File: src/rtl/ntt_bank_addr_gen.sv
// Radix-2 NTT address/bank generator: 4 butterflies (8 indices) per beat,
// split into bank (digit-sum mod 8) and in-bank address, with conflict flag.
// Ports: clk, rst_n (sync, active low), start, out_ready -> busy, out_valid,
//        stage, a0..a7 (banks), addr0..addr7 (idx>>3), conflict, last.
module ntt_bank_addr_gen #(
  parameter int LOGN      = 10,
  parameter int STAGE_GAP = 2
) (
  input  logic            clk,
  input  logic            rst_n,
  input  logic            start,
  input  logic            out_ready,
  output logic            busy,
  output logic            out_valid,
  output logic [LOGN-1:0] stage,
  output logic [2:0]      a0,
  output logic [2:0]      a1,
  output logic [2:0]      a2,
  output logic [2:0]      a3,
  output logic [2:0]      a4,
  output logic [2:0]      a5,
  output logic [2:0]      a6,
  output logic [2:0]      a7,
  output logic [LOGN-4:0] addr0,
  output logic [LOGN-4:0] addr1,
  output logic [LOGN-4:0] addr2,
  output logic [LOGN-4:0] addr3,
  output logic [LOGN-4:0] addr4,
  output logic [LOGN-4:0] addr5,
  output logic [LOGN-4:0] addr6,
  output logic [LOGN-4:0] addr7,
  output logic            conflict,
  output logic            last
);

  localparam int CW = LOGN - 3;
  localparam int BW = LOGN - 1;
  localparam int GW = (STAGE_GAP > 1) ? $clog2(STAGE_GAP) : 1;
  localparam int GL = (STAGE_GAP > 0) ? STAGE_GAP - 1 : 0;

  localparam logic [CW-1:0] C_LAST = {CW{1'b1}};
  localparam logic [4:0]    S_LAST = 5'(LOGN - 1);
  localparam logic [GW-1:0] G_LAST = GW'(GL);

  typedef logic [LOGN-1:0] idx_t;
  typedef enum logic [1:0] {IDLE, RUN, GAP, DONE} state_t;

  state_t state_q, state_d;
  logic [4:0]    s_q, s_d;
  logic [CW-1:0] c_q, c_d;
  logic [GW-1:0] g_q, g_d;

  logic            out_valid_q, out_valid_d;
  logic            busy_q, busy_d;
  logic [LOGN-1:0] stage_q, stage_d;
  logic [2:0]      a_q[8], a_d[8];
  logic [CW-1:0]   addr_q[8], addr_d[8];
  logic            conflict_q, conflict_d;
  logic            last_q, last_d;
  logic            accept;
  idx_t            idx[8];

  // Butterfly b of stage s pairs indices top and top + 2^s, where top
  // inserts a zero at bit s of b.
  function automatic idx_t idx_f(input logic [4:0] s,
                                 input logic [BW-1:0] b,
                                 input logic bot);
    idx_t bx, mask, low, high, top;
    bx   = idx_t'(b);
    mask = (idx_t'(1) << s) - idx_t'(1);
    low  = bx & mask;
    high = bx >> s;
    top  = (high << (s + 5'd1)) | low;
    return bot ? (top | (idx_t'(1) << s)) : top;
  endfunction

  // Octal digit sum mod 8; 18 bits covers the largest legal LOGN.
  function automatic logic [2:0] bank_f(input idx_t v);
    logic [17:0] w;
    logic [2:0]  acc;
    w   = 18'(v);
    acc = 3'd0;
    for (int i = 0; i < 6; i++) begin
      acc = acc + w[3*i +: 3];
    end
    return acc;
  endfunction

  always_comb begin
    state_d = state_q;
    s_d     = s_q;
    c_d     = c_q;
    g_d     = g_q;
    accept  = out_valid_q & out_ready;
    unique case (state_q)
      IDLE: begin
        if (start) begin
          state_d = RUN;
          s_d     = '0;
          c_d     = '0;
        end
      end
      RUN: begin
        if (accept) begin
          if (c_q == C_LAST) begin
            c_d = '0;
            if (s_q == S_LAST) begin
              state_d = DONE;
              s_d     = '0;
            end else begin
              s_d = s_q + 5'd1;
              g_d = '0;
              if (STAGE_GAP > 0) state_d = GAP;
              else               state_d = RUN;
            end
          end else begin
            c_d = c_q + CW'(1);
          end
        end
      end
      GAP: begin
        if (g_q == G_LAST) begin
          state_d = RUN;
          g_d     = '0;
        end else begin
          g_d = g_q + GW'(1);
        end
      end
      DONE: state_d = IDLE;
      default: state_d = IDLE;
    endcase
  end

  // Next beat is derived from the next counters, so a stall recomputes
  // the same beat and the registered outputs hold.
  always_comb begin
    out_valid_d = (state_d == RUN);
    busy_d      = (state_d == RUN) || (state_d == GAP);
    stage_d     = out_valid_d ? LOGN'(s_d) : '0;
    last_d      = out_valid_d && (s_d == S_LAST) && (c_d == C_LAST);
    for (int k = 0; k < 4; k++) begin
      idx[2*k]   = idx_f(s_d, {c_d, 2'(k)}, 1'b0);
      idx[2*k+1] = idx_f(s_d, {c_d, 2'(k)}, 1'b1);
    end
    for (int i = 0; i < 8; i++) begin
      a_d[i]    = out_valid_d ? bank_f(idx[i]) : 3'd0;
      addr_d[i] = out_valid_d ? idx[i][LOGN-1:3] : '0;
    end
    conflict_d = 1'b0;
    for (int i = 0; i < 8; i++) begin
      for (int j = i + 1; j < 8; j++) begin
        if (out_valid_d && (a_d[i] == a_d[j])) conflict_d = 1'b1;
      end
    end
  end

  always_ff @(posedge clk) begin
    if (!rst_n) begin
      state_q     <= IDLE;
      s_q         <= '0;
      c_q         <= '0;
      g_q         <= '0;
      out_valid_q <= 1'b0;
      busy_q      <= 1'b0;
      stage_q     <= '0;
      conflict_q  <= 1'b0;
      last_q      <= 1'b0;
      for (int i = 0; i < 8; i++) begin
        a_q[i]    <= 3'd0;
        addr_q[i] <= '0;
      end
    end else begin
      state_q     <= state_d;
      s_q         <= s_d;
      c_q         <= c_d;
      g_q         <= g_d;
      out_valid_q <= out_valid_d;
      busy_q      <= busy_d;
      stage_q     <= stage_d;
      conflict_q  <= conflict_d;
      last_q      <= last_d;
      for (int i = 0; i < 8; i++) begin
        a_q[i]    <= a_d[i];
        addr_q[i] <= addr_d[i];
      end
    end
  end

  assign busy      = busy_q;
  assign out_valid = out_valid_q;
  assign stage     = stage_q;
  assign conflict  = conflict_q;
  assign last      = last_q;
  assign a0 = a_q[0];
  assign a1 = a_q[1];
  assign a2 = a_q[2];
  assign a3 = a_q[3];
  assign a4 = a_q[4];
  assign a5 = a_q[5];
  assign a6 = a_q[6];
  assign a7 = a_q[7];
  assign addr0 = addr_q[0];
  assign addr1 = addr_q[1];
  assign addr2 = addr_q[2];
  assign addr3 = addr_q[3];
  assign addr4 = addr_q[4];
  assign addr5 = addr_q[5];
  assign addr6 = addr_q[6];
  assign addr7 = addr_q[7];

endmodule

File: config.mk
export PLATFORM = ihp-sg13g2
export DESIGN_NAME = ntt_bank_addr_gen
export DESIGN_NICKNAME = d
export VERILOG_FILES = /design/src/rtl/ntt_bank_addr_gen.sv
export SDC_FILE = /design/constraint.sdc
export NUM_CORES = 1
export LEC_CHECK = 0
export ABC_AREA = 0
export BUFFER_PORTS_ARGS = -buffer_cell sg13g2_buf_2
export CORE_MARGIN = 20
export CORE_UTILIZATION = 50
export CTS_CLUSTER_SIZE = 6
export DETAILED_ROUTE_END_ITERATION = 6
export PLACE_DENSITY = 0.87
export SLEW_MARGIN = 5
export SYNTH_ARGS = -nofsm -noshare
export SYNTH_HDL_FRONTEND = slang
export SYNTH_SLANG_ARGS = --single-unit
File: constraint.sdc
create_clock -name clk -period 4.8 [get_ports clk]
set_input_delay 0 -clock clk [delete_from_list [all_inputs] [get_ports clk]]
set_output_delay 0 -clock clk [all_outputs]
set_load 0.02 [all_outputs]
==> impl_metrics.ini, run 1 <==
[outcome]
status = finished with violations
violations = max-fanout violations

[finish]
area_growth_pct = 14.2
multi_input_area_mm2 = 0.00439
ff_latch_area_mm2 = 0.00284
layout_commonest_cell = buf_2
fin_util_pct = 60.2
antenna_cells = 0
layout_common_cells = buf_2, nor2_1, dfrbpq_1, tiehi, o21ai_1
nFillCells = 827
drive_gt1_share_pct = 17.2
final_nets = 714

[die]
dieArea_mm2 = 0.0280
fp.dieW_um = 167
placementRows = 32
core_area_mm2 = 0.0154
die_y_um = 167
ios = 98
taps = 0
start_util_pct = 52.8

[clock_tree]
root_buffer = buf_4
clock-sinks = 58
clk_pin_slew_ps = 30
cts_tree = built
cts_setup_buffers = 0
numCtsBuffers = 17
h-tree-depth = 4
cts_resized = 0
hold_buffers = 1
cts_max_path_buffers = 2
clkLatencyLatePin_ps = 330

[timing]
finalHoldViolCount = 0
period_share_pct = 74.3
timing.slew.headroom_pct = 83.4
drv_slew = 0
finalCriticalPeriod_ps = 3570
setup_viol = 0
setup_slack_ps = 1230
clock.fmax_mhz = 280
worstMarginPinSlew_ps = 415
rsz0062_at_grt = false
drv_fanout = 1
tns_ps = 0
fin_skew_ps = 4.12
holdWs_ps = 61.6

[logic_synthesis]
syn_area_mm2 = 0.00812
ys_seq_area_share_pct = 35.0
ys_ff_latch = 58
netlist_instances = 599
synth_area_per_cell_um2 = 13.6
synthFlopType = dfrbpq_1
synth_warnings = 1
synth_cell_types = 37

[placed_design]
dp_slack_ps = 1310
hpwl_mm = 14.3
gp_congestion = 0.567
port_buffers = 92

[grt]
antenna_found_initial = 0
grt_max_degree = 17
grt_pass1_wl_mm = 27.4
grt_pass1_vias = 4221
grtUsageTotal_pct = 8.49
grt_overflow = 0

[power_and_ir_drop]
peakVddDrop_mv = 1.53
power_density_mw_per_mm2 = 123
leakage_uw = 0.432

[drt]
routed_wl_mm = 17.6
initialDrtViolationCount = 350
first_pass_iters = 4
drt_drc_violations_left = 0
via_count = 4433
ant_nets = 0
vias_per_cell = 6.21
routedWlPerCell_um = 24.7

[setup_path]
end_kind = flip-flop
crit_fanout = 7
startpoint_type = flip-flop
path_class = flip-flop to flip-flop
critPathRequiredTime_ps = 5010
cp.arrival_ps = 3780

[min_path]
hp-class = primary input to flip-flop

[flow_run]
drv_cap = 0
[worst paths after layout]
check | startpoint | endpoint | slack, ps | cells past startpoint
worst max-delay path | c_q[1] | conflict | 1230 | 15
worst min-delay path | start | state_q[0] | 60 | 5
worst max register to register | c_q[1] | conflict | 1230 | 15
worst min register to register | g_q | g_q | 320 | 1
[layout make-up]
cell class | count | area share [%]
Timing Repair Buffer | 122 | 11.5
Clock buffer | 17 | 4.23
Tie cell | 63 | 4.93
Sequential cell | 58 | 30.7
Clock inverter | 6 | 0.352
Inverter | 17 | 0.998
Multi-Input combinational cell | 431 | 47.4
[through the flow]
stage                     std cells  total power [µW]  area (µm²)
after floorplan                 660               720        8560
after global placement          690               737        8830
after detailed placement        690               738        8830
after CTS                       714              1150        9270
after global routing            714              1170        9270
final                           714              1140        9270
[power by group]
part | switching (µW) | internal [µW]
sequential | 3.00 | 667
clock | 148 | 254
combinational | 43.6 | 20.1
[critical path, stage by stage (launching register included)]
cell and delay [ps]:
dfrbpq_1 230, nand4_1 310, buf_1 240, or3_1 220, and3_1 130, nor3_1 250
buf_1 230, nand4_1 390, nor2_1 290, a21oi_2 70, xnor2_1 290, xnor2_1 280
xnor2_1 150, nor4_1 70, o21ai_1 120, and4_1 180
[metal layers]
layer   GRT usage [%]  vias to the layer above  routed length, µm  part of all wire [%]
Metal1              -                     2192                  -                     -
Metal3           13.7                      260               8120                    46
Metal5              0                        -                 25                  0.14
Metal2           21.1                     1977               8270                    47
Metal4              0                        4               1220                   6.9
[cells by family (layout without fill, tap and decap cells)]
family	after synthesis	after routing	synth area share (%)
and+or+nand+nor	254	254	28.2
buffers and inverters	108	162	10.7
muxes	11	11	2.46
DFF	58	58	35.0
AOI/OAI and AO/OA	120	120	15.3
other	2	63	0.179
xor gates and xnor gates	46	46	8.23
[registers in the layout (all words and copies together) (netlist names)]
| name | cells |
|---|---|
| g_q | 1 |
| a_q | 20 |
| conflict | 1 |
| out_valid | 1 |
| last | 1 |
| stage | 5 |
| s_q | 5 |
| state_q | 2 |
| c_q | 7 |
| addr_q | 14 |
| busy | 1 |
[cell usage after synthesis (all sizes together) (11+ instances only)]
| cell | instances | area (µm²) |
|---|---|---|
| a21o | 18 | 229 |
| a21oi | 42 | 397 |
| a22oi | 11 | 119 |
| buf | 91 | 777 |
| dfrbpq | 58 | 2840 |
| inv | 17 | 92.5 |
| mux2 | 11 | 200 |
| nand2 | 37 | 276 |
| nand2b | 13 | 123 |
| nand3 | 19 | 172 |
| nand4 | 17 | 185 |
| nor2 | 87 | 639 |
| nor2b | 14 | 127 |
| nor3 | 17 | 191 |
| o21ai | 40 | 363 |
| xnor2 | 36 | 523 |
No activity file was read; power rests on OpenSTA's default activity.
==> run 2, diff against run 1 <==
==> constraint.sdc (replaced) <==
create_clock -name clk -period 3.7 [get_ports clk]
set_input_delay 0 -clock clk [delete_from_list [all_inputs] [get_ports clk]]
set_output_delay 0 -clock clk [all_outputs]
set_load 0.02 [all_outputs]
==> impl_metrics.ini, run 2 (same netlist as run 1, synthesis figures left out) <==
[timing]
fin_skew_ps = 4.19
worstMarginPinSlew_ps = 464
timing.slew.headroom_pct = 81.5
setup_viol = 0
tns_ps = 0
rsz0062_at_grt = false
clock.fmax_mhz = 294
finalHoldViolCount = 0
finalCriticalPeriod_ps = 3410
period_share_pct = 92.1
drv_fanout = 1
drv_slew = 0

[die]
placementRows = 32
start_util_pct = 52.8
die_y_um = 167
dieArea_mm2 = 0.0280
taps = 0
ios = 98
core_area_mm2 = 0.0154
fp.dieW_um = 167

[setup_path]
cp_cell_sequence = buf_1 > nand2b_2 > nor4_2 > mux2_1 > buf_1 > nand4_1 > nand3_1 > nand4_1 > nor2_2 > a21oi_2 > xnor2_1 > a21o_1 > xor2_1 > nor4_1 > o21ai_1 > and4_1
path_class = flip-flop to flip-flop
cp.arrival_ps = 3620
r2r_cells = 16
end_kind = flip-flop
critPathRequiredTime_ps = 3910
startpoint_type = flip-flop
r2r_end = conflict
critPathTopFamily = simple AND/OR/NAND/NOR gates
startpoint = state_q[0]
crit_slowest_cell = nand4_1
r2r-start = state_q[0]
critPathBufInv = 2
reg2reg_slack_ps = 290
crit_path_max_incr_delay_ps = 440
crit_fanout = 8

[drt]
metal2_length_mm = 8.42
via_count = 4505
first_pass_iters = 5
routed_wl_mm = 18.0
ant_nets = 0
initialDrtViolationCount = 380
dr.max_layer_used = Metal5
routedWlPerCell_um = 25.0
drt_drc_violations_left = 0
wl_metal3_mm = 8.12
wl_metal4_mm = 1.35
vias_per_cell = 6.27

[grt]
grt_overflow = 0
antenna_found_initial = 0
grt_pass1_vias = 4308
grt_max_degree = 17
grtUsageTotal_pct = 8.53
grt_pass1_wl_mm = 27.8

[clock_tree]
clock-sinks = 58
root_buffer = buf_4
cts_max_path_buffers = 2
h-tree-depth = 4
clk_pin_slew_ps = 30
cts_resized = 0
cts_tree = built
numCtsBuffers = 17
clkLatencyLatePin_ps = 330

[power_and_ir_drop]
leakage_uw = 0.423
p_seq_share_pct = 59.1
p_switching_uw = 249
cell_internal_pwr_uw = 1220
peakVddDrop_mv = 1.92
clockPowerShare_pct = 35.3
power_density_mw_per_mm2 = 158
swShare_pct = 16.9
combPwrFrac_pct = 5.6

[finish]
largest_register = a_q
fin_util_pct = 60.5
final_cells = 719
drive_gt1_share_pct = 17.4
final_nets = 719
largest_register_ffs = 20
reg_top3 = a_q (20), addr_q (14), c_q (7)
layout_commonest_cell = buf_2
area_growth_pct = 14.8
layout_common_cells = buf_2, nor2_1, dfrbpq_1, tiehi, o21ai_1
antenna_cells = 0

[placed_design]
placed_cells_incl_taps = 690
gp_congestion = 0.561
hpwl_mm = 14.4
port_buffers = 92

[flow_run]
drv_cap = 0

[min_path]
min_from = start
hold_depth = 5
min_to = state_q[0]
hp-class = primary input to flip-flop

[outcome]
status = finished with violations
violations = max-fanout violations
run 2: worst max-delay path by stage:
stage	endpoint	slack [ps]	cells past startpoint
floorplan	conflict	1100	17
global placement	conflict	390	16
detailed placement	conflict	280	16
CTS	conflict	260	16
global route	conflict	80	17
finish	conflict	290	16
run 2: through the flow:
step | cell area (µm²) | setup WS (ps) | hold slack [ps] | total power [µW]
global route | 9320 | 75.2 | 119 | 1520
detailed placement | 8830 | 277 | 197 | 957
CTS | 9270 | 261 | 65.3 | 1480
finish | 9320 | 294 | 77.7 | 1470
global placement | 8830 | 390 | 187 | 955
floorplan | 8560 | 1100 | 91.0 | 934
run 2: power by group through the flow:
stage / Combinational (µW) / Clock, µW / Sequential, µW
after floorplan: 49.5 / 0 / 884
after global placement: 78.3 / 0 / 877
after detailed placement: 80.4 / 0 / 877
after CTS: 81.4 / 532 / 869
after global routing: 91.4 / 559 / 869
final: 82.4 / 519 / 869
run 2: cell type report:
cell class / instances / area (µm²)
fillers: 859 / 6070
multi-input cells: 431 / 4390
flip-flops and latches: 58 / 2840
repair buffers: 127 / 1110
tie cells: 63 / 457
clock buffers: 17 / 392
inverters: 17 / 92.5
clock inverters: 6 / 32.7
run 2: layer usage:
layer   up-vias  GRT usage, %
Metal1     2202             -
Metal2     2017          21.3
Metal3      273          13.4
Metal4       13         0.355
Metal5        -        0.0125
run 2: repair_timing:
action	4_1_cts	5_1_grt
setup buffers	0	5
hold buffers	1	0
endpoints found under the hold margin	5	0
endpoints found under the setup margin	0	1
run 2: worst min-delay path: stages:
cell and delay, ps:
buf_2 70, nand2b_1 70, a21oi_1 70, a21oi_1 110, nor2_1 50
==> run 3, diff against run 2 <==
--- a/config.mk
+++ b/config.mk
@@ -8,10 +8,10 @@
 export ABC_AREA = 0
 export BUFFER_PORTS_ARGS = -buffer_cell sg13g2_buf_2
 export CORE_MARGIN = 20
-export CORE_UTILIZATION = 50
+export CORE_UTILIZATION = 49
 export CTS_CLUSTER_SIZE = 6
 export DETAILED_ROUTE_END_ITERATION = 6
-export PLACE_DENSITY = 0.87
+export PLACE_DENSITY = 0.88
 export SLEW_MARGIN = 5
 export SYNTH_ARGS = -nofsm -noshare
 export SYNTH_HDL_FRONTEND = slang
==> constraint.sdc (replaced) <==
create_clock -name clk -period 3 [get_ports clk]
set_input_delay 0 -clock clk [delete_from_list [all_inputs] [get_ports clk]]
set_output_delay 0 -clock clk [all_outputs]
set_load 0.02 [all_outputs]
==> impl_metrics.ini, run 3 (same netlist as run 1, synthesis figures left out) <==
[grt]
grt_pass1_wl_mm = 28.2
grt_pass1_vias = 4346
grt_overflow = 0
grtUsageTotal_pct = 8.62
grt_max_degree = 17
antenna_found_initial = 0

[clock_tree]
cts_tree = built
clkLatencyLatePin_ps = 340
h-tree-depth = 4
clock-sinks = 58
clk_pin_slew_ps = 30
root_buffer = buf_4
numCtsBuffers = 17
cts_max_path_buffers = 2

[drt]
drt_drc_violations_left = 0
ant_nets = 0
initialDrtViolationCount = 512
via_count = 4834
first_pass_iters = 4
routedWlPerCell_um = 25.3
routed_wl_mm = 19.3
vias_per_cell = 6.34

[timing]
finalHoldViolCount = 0
drv_slew = 0
timing.slew.headroom_pct = 86.4
period_share_pct = 97.4
clock.fmax_mhz = 342
drv_fanout = 1
worstMarginPinSlew_ps = 340
fin_skew_ps = 10.6
finalCriticalPeriod_ps = 2920
setup_viol = 0

[setup_path]
critPathTopFamily = simple AND/OR/NAND/NOR gates
crit_slowest_cell = nor4_1
cp.arrival_ps = 3140
crit_top_cell = a21o_1
crit_fanout = 8
critPathRequiredTime_ps = 3220
startpoint_type = flip-flop
path_class = flip-flop to flip-flop
end_kind = flip-flop
cp_cell_sequence = nand4_1 > buf_4 > nor4_2 > mux2_2 > nor4_1 > o21ai_1 > a21o_1 > a21o_1 > o21ai_1 > a21o_1 > and2_1 > nand2_1 > or3_1 > a21o_1 > and4_1
critPathBufInv = 1
crit_path_max_incr_delay_ps = 290

[power_and_ir_drop]
power_density_mw_per_mm2 = 187
swShare_pct = 17.1
cell_internal_pwr_uw = 1510
peakVddDrop_mv = 2.64
p_total_uw = 1820
p_switching_uw = 311
combPwrFrac_pct = 5.9
leakage_uw = 0.446
p_seq_share_pct = 58.8
clockPowerShare_pct = 35.3

[die]
die_y_um = 169
ios = 98
fp.dieW_um = 169
start_util_pct = 50.8
placementRows = 33
taps = 0
dieArea_mm2 = 0.0285
core_area_mm2 = 0.0160

[finish]
nFillCells = 850
area_growth_pct = 20.0
layout_common_cells = buf_2, nor2_1, buf_1
reg_top3 = a_q (20), addr_q (14), c_q (7)
antenna_cells = 0
drive_gt1_share_pct = 19.9
fin_util_pct = 60.9
largest_register_ffs = 20
largest_register = a_q
final_cell_area_mm2 = 0.00974
layout_commonest_cell = buf_2
multi_input_area_mm2 = 0.00444
ff_latch_area_mm2 = 0.00284
final_nets = 763

[placed_design]
port_buffers = 92
placement.cell_area_mm2 = 0.00900
hpwl_mm = 14.9
gp_congestion = 0.581

[outcome]
status = finished with violations
violations = max-fanout violations

[min_path]
hp-class = primary input to flip-flop

[flow_run]
drv_cap = 0
run 3: what timing repair did:
action / CTS / global route
setup buffers: 2 / 24
hold endpoints to repair: 6 / 0
setup endpoints to repair: 1 / 8
resized for setup: 0 / 20
hold buffers: 1 / 0
pin swaps: 1 / 15
run 3: final timing paths:
kind | depth (start not counted) | slack, ps | to | from
min reg2reg | 1 | 330 | g_q | g_q
max | 15 | 80 | conflict | c_q[1]
min | 5 | 170 | state_q[0] | start
max reg2reg | 15 | 80 | conflict | c_q[1]
run 3: worst min-delay path: stages:
cell and delay, ps:
buf_2 70, nand2b_1 130, a21oi_1 100, a21oi_1 110, nor2_1 50
run 3: area by class of cell:
type | instances | share of cell area, %
multi-input cells | 431 | 45.6
inverters | 17 | 0.950
repair buffers | 171 | 15.3
flip-flops and latches | 58 | 29.2
tie cells | 63 | 4.70
clock inverters | 6 | 0.335
clock buffers | 17 | 4.02
run 3: per-layer routing:
metal,global-route usage [%],routed length (µm),up-vias
Metal5,0.124,182,-
Metal4,0.321,2050,21
Metal3,12.9,8220,395
Metal2,22.3,8850,2121
Metal1,-,-,2297
run 3: power groups by stage:
stage / clock [µW] / combinational, µW / sequential, µW
6_report: 643 / 107 / 1070
5_1_grt: 695 / 118 / 1070
3_5_place_dp: 0 / 100 / 1080
2_1_floorplan: 0 / 61.0 / 1090
3_3_place_gp: 0 / 98.3 / 1080
4_1_cts: 659 / 101 / 1070
run 3: metrics by stage:
step           std cells  hold WS [ps]  setup WS, ps  TNS, ps
3_5_place_dp         713           205         -1.17    -1.17
4_1_cts              739           148          6.78        0
3_3_place_gp         713           187          90.1        0
5_1_grt              763           184          -114     -114
6_report             763           168          79.3        0
2_1_floorplan        660          91.0           397        0
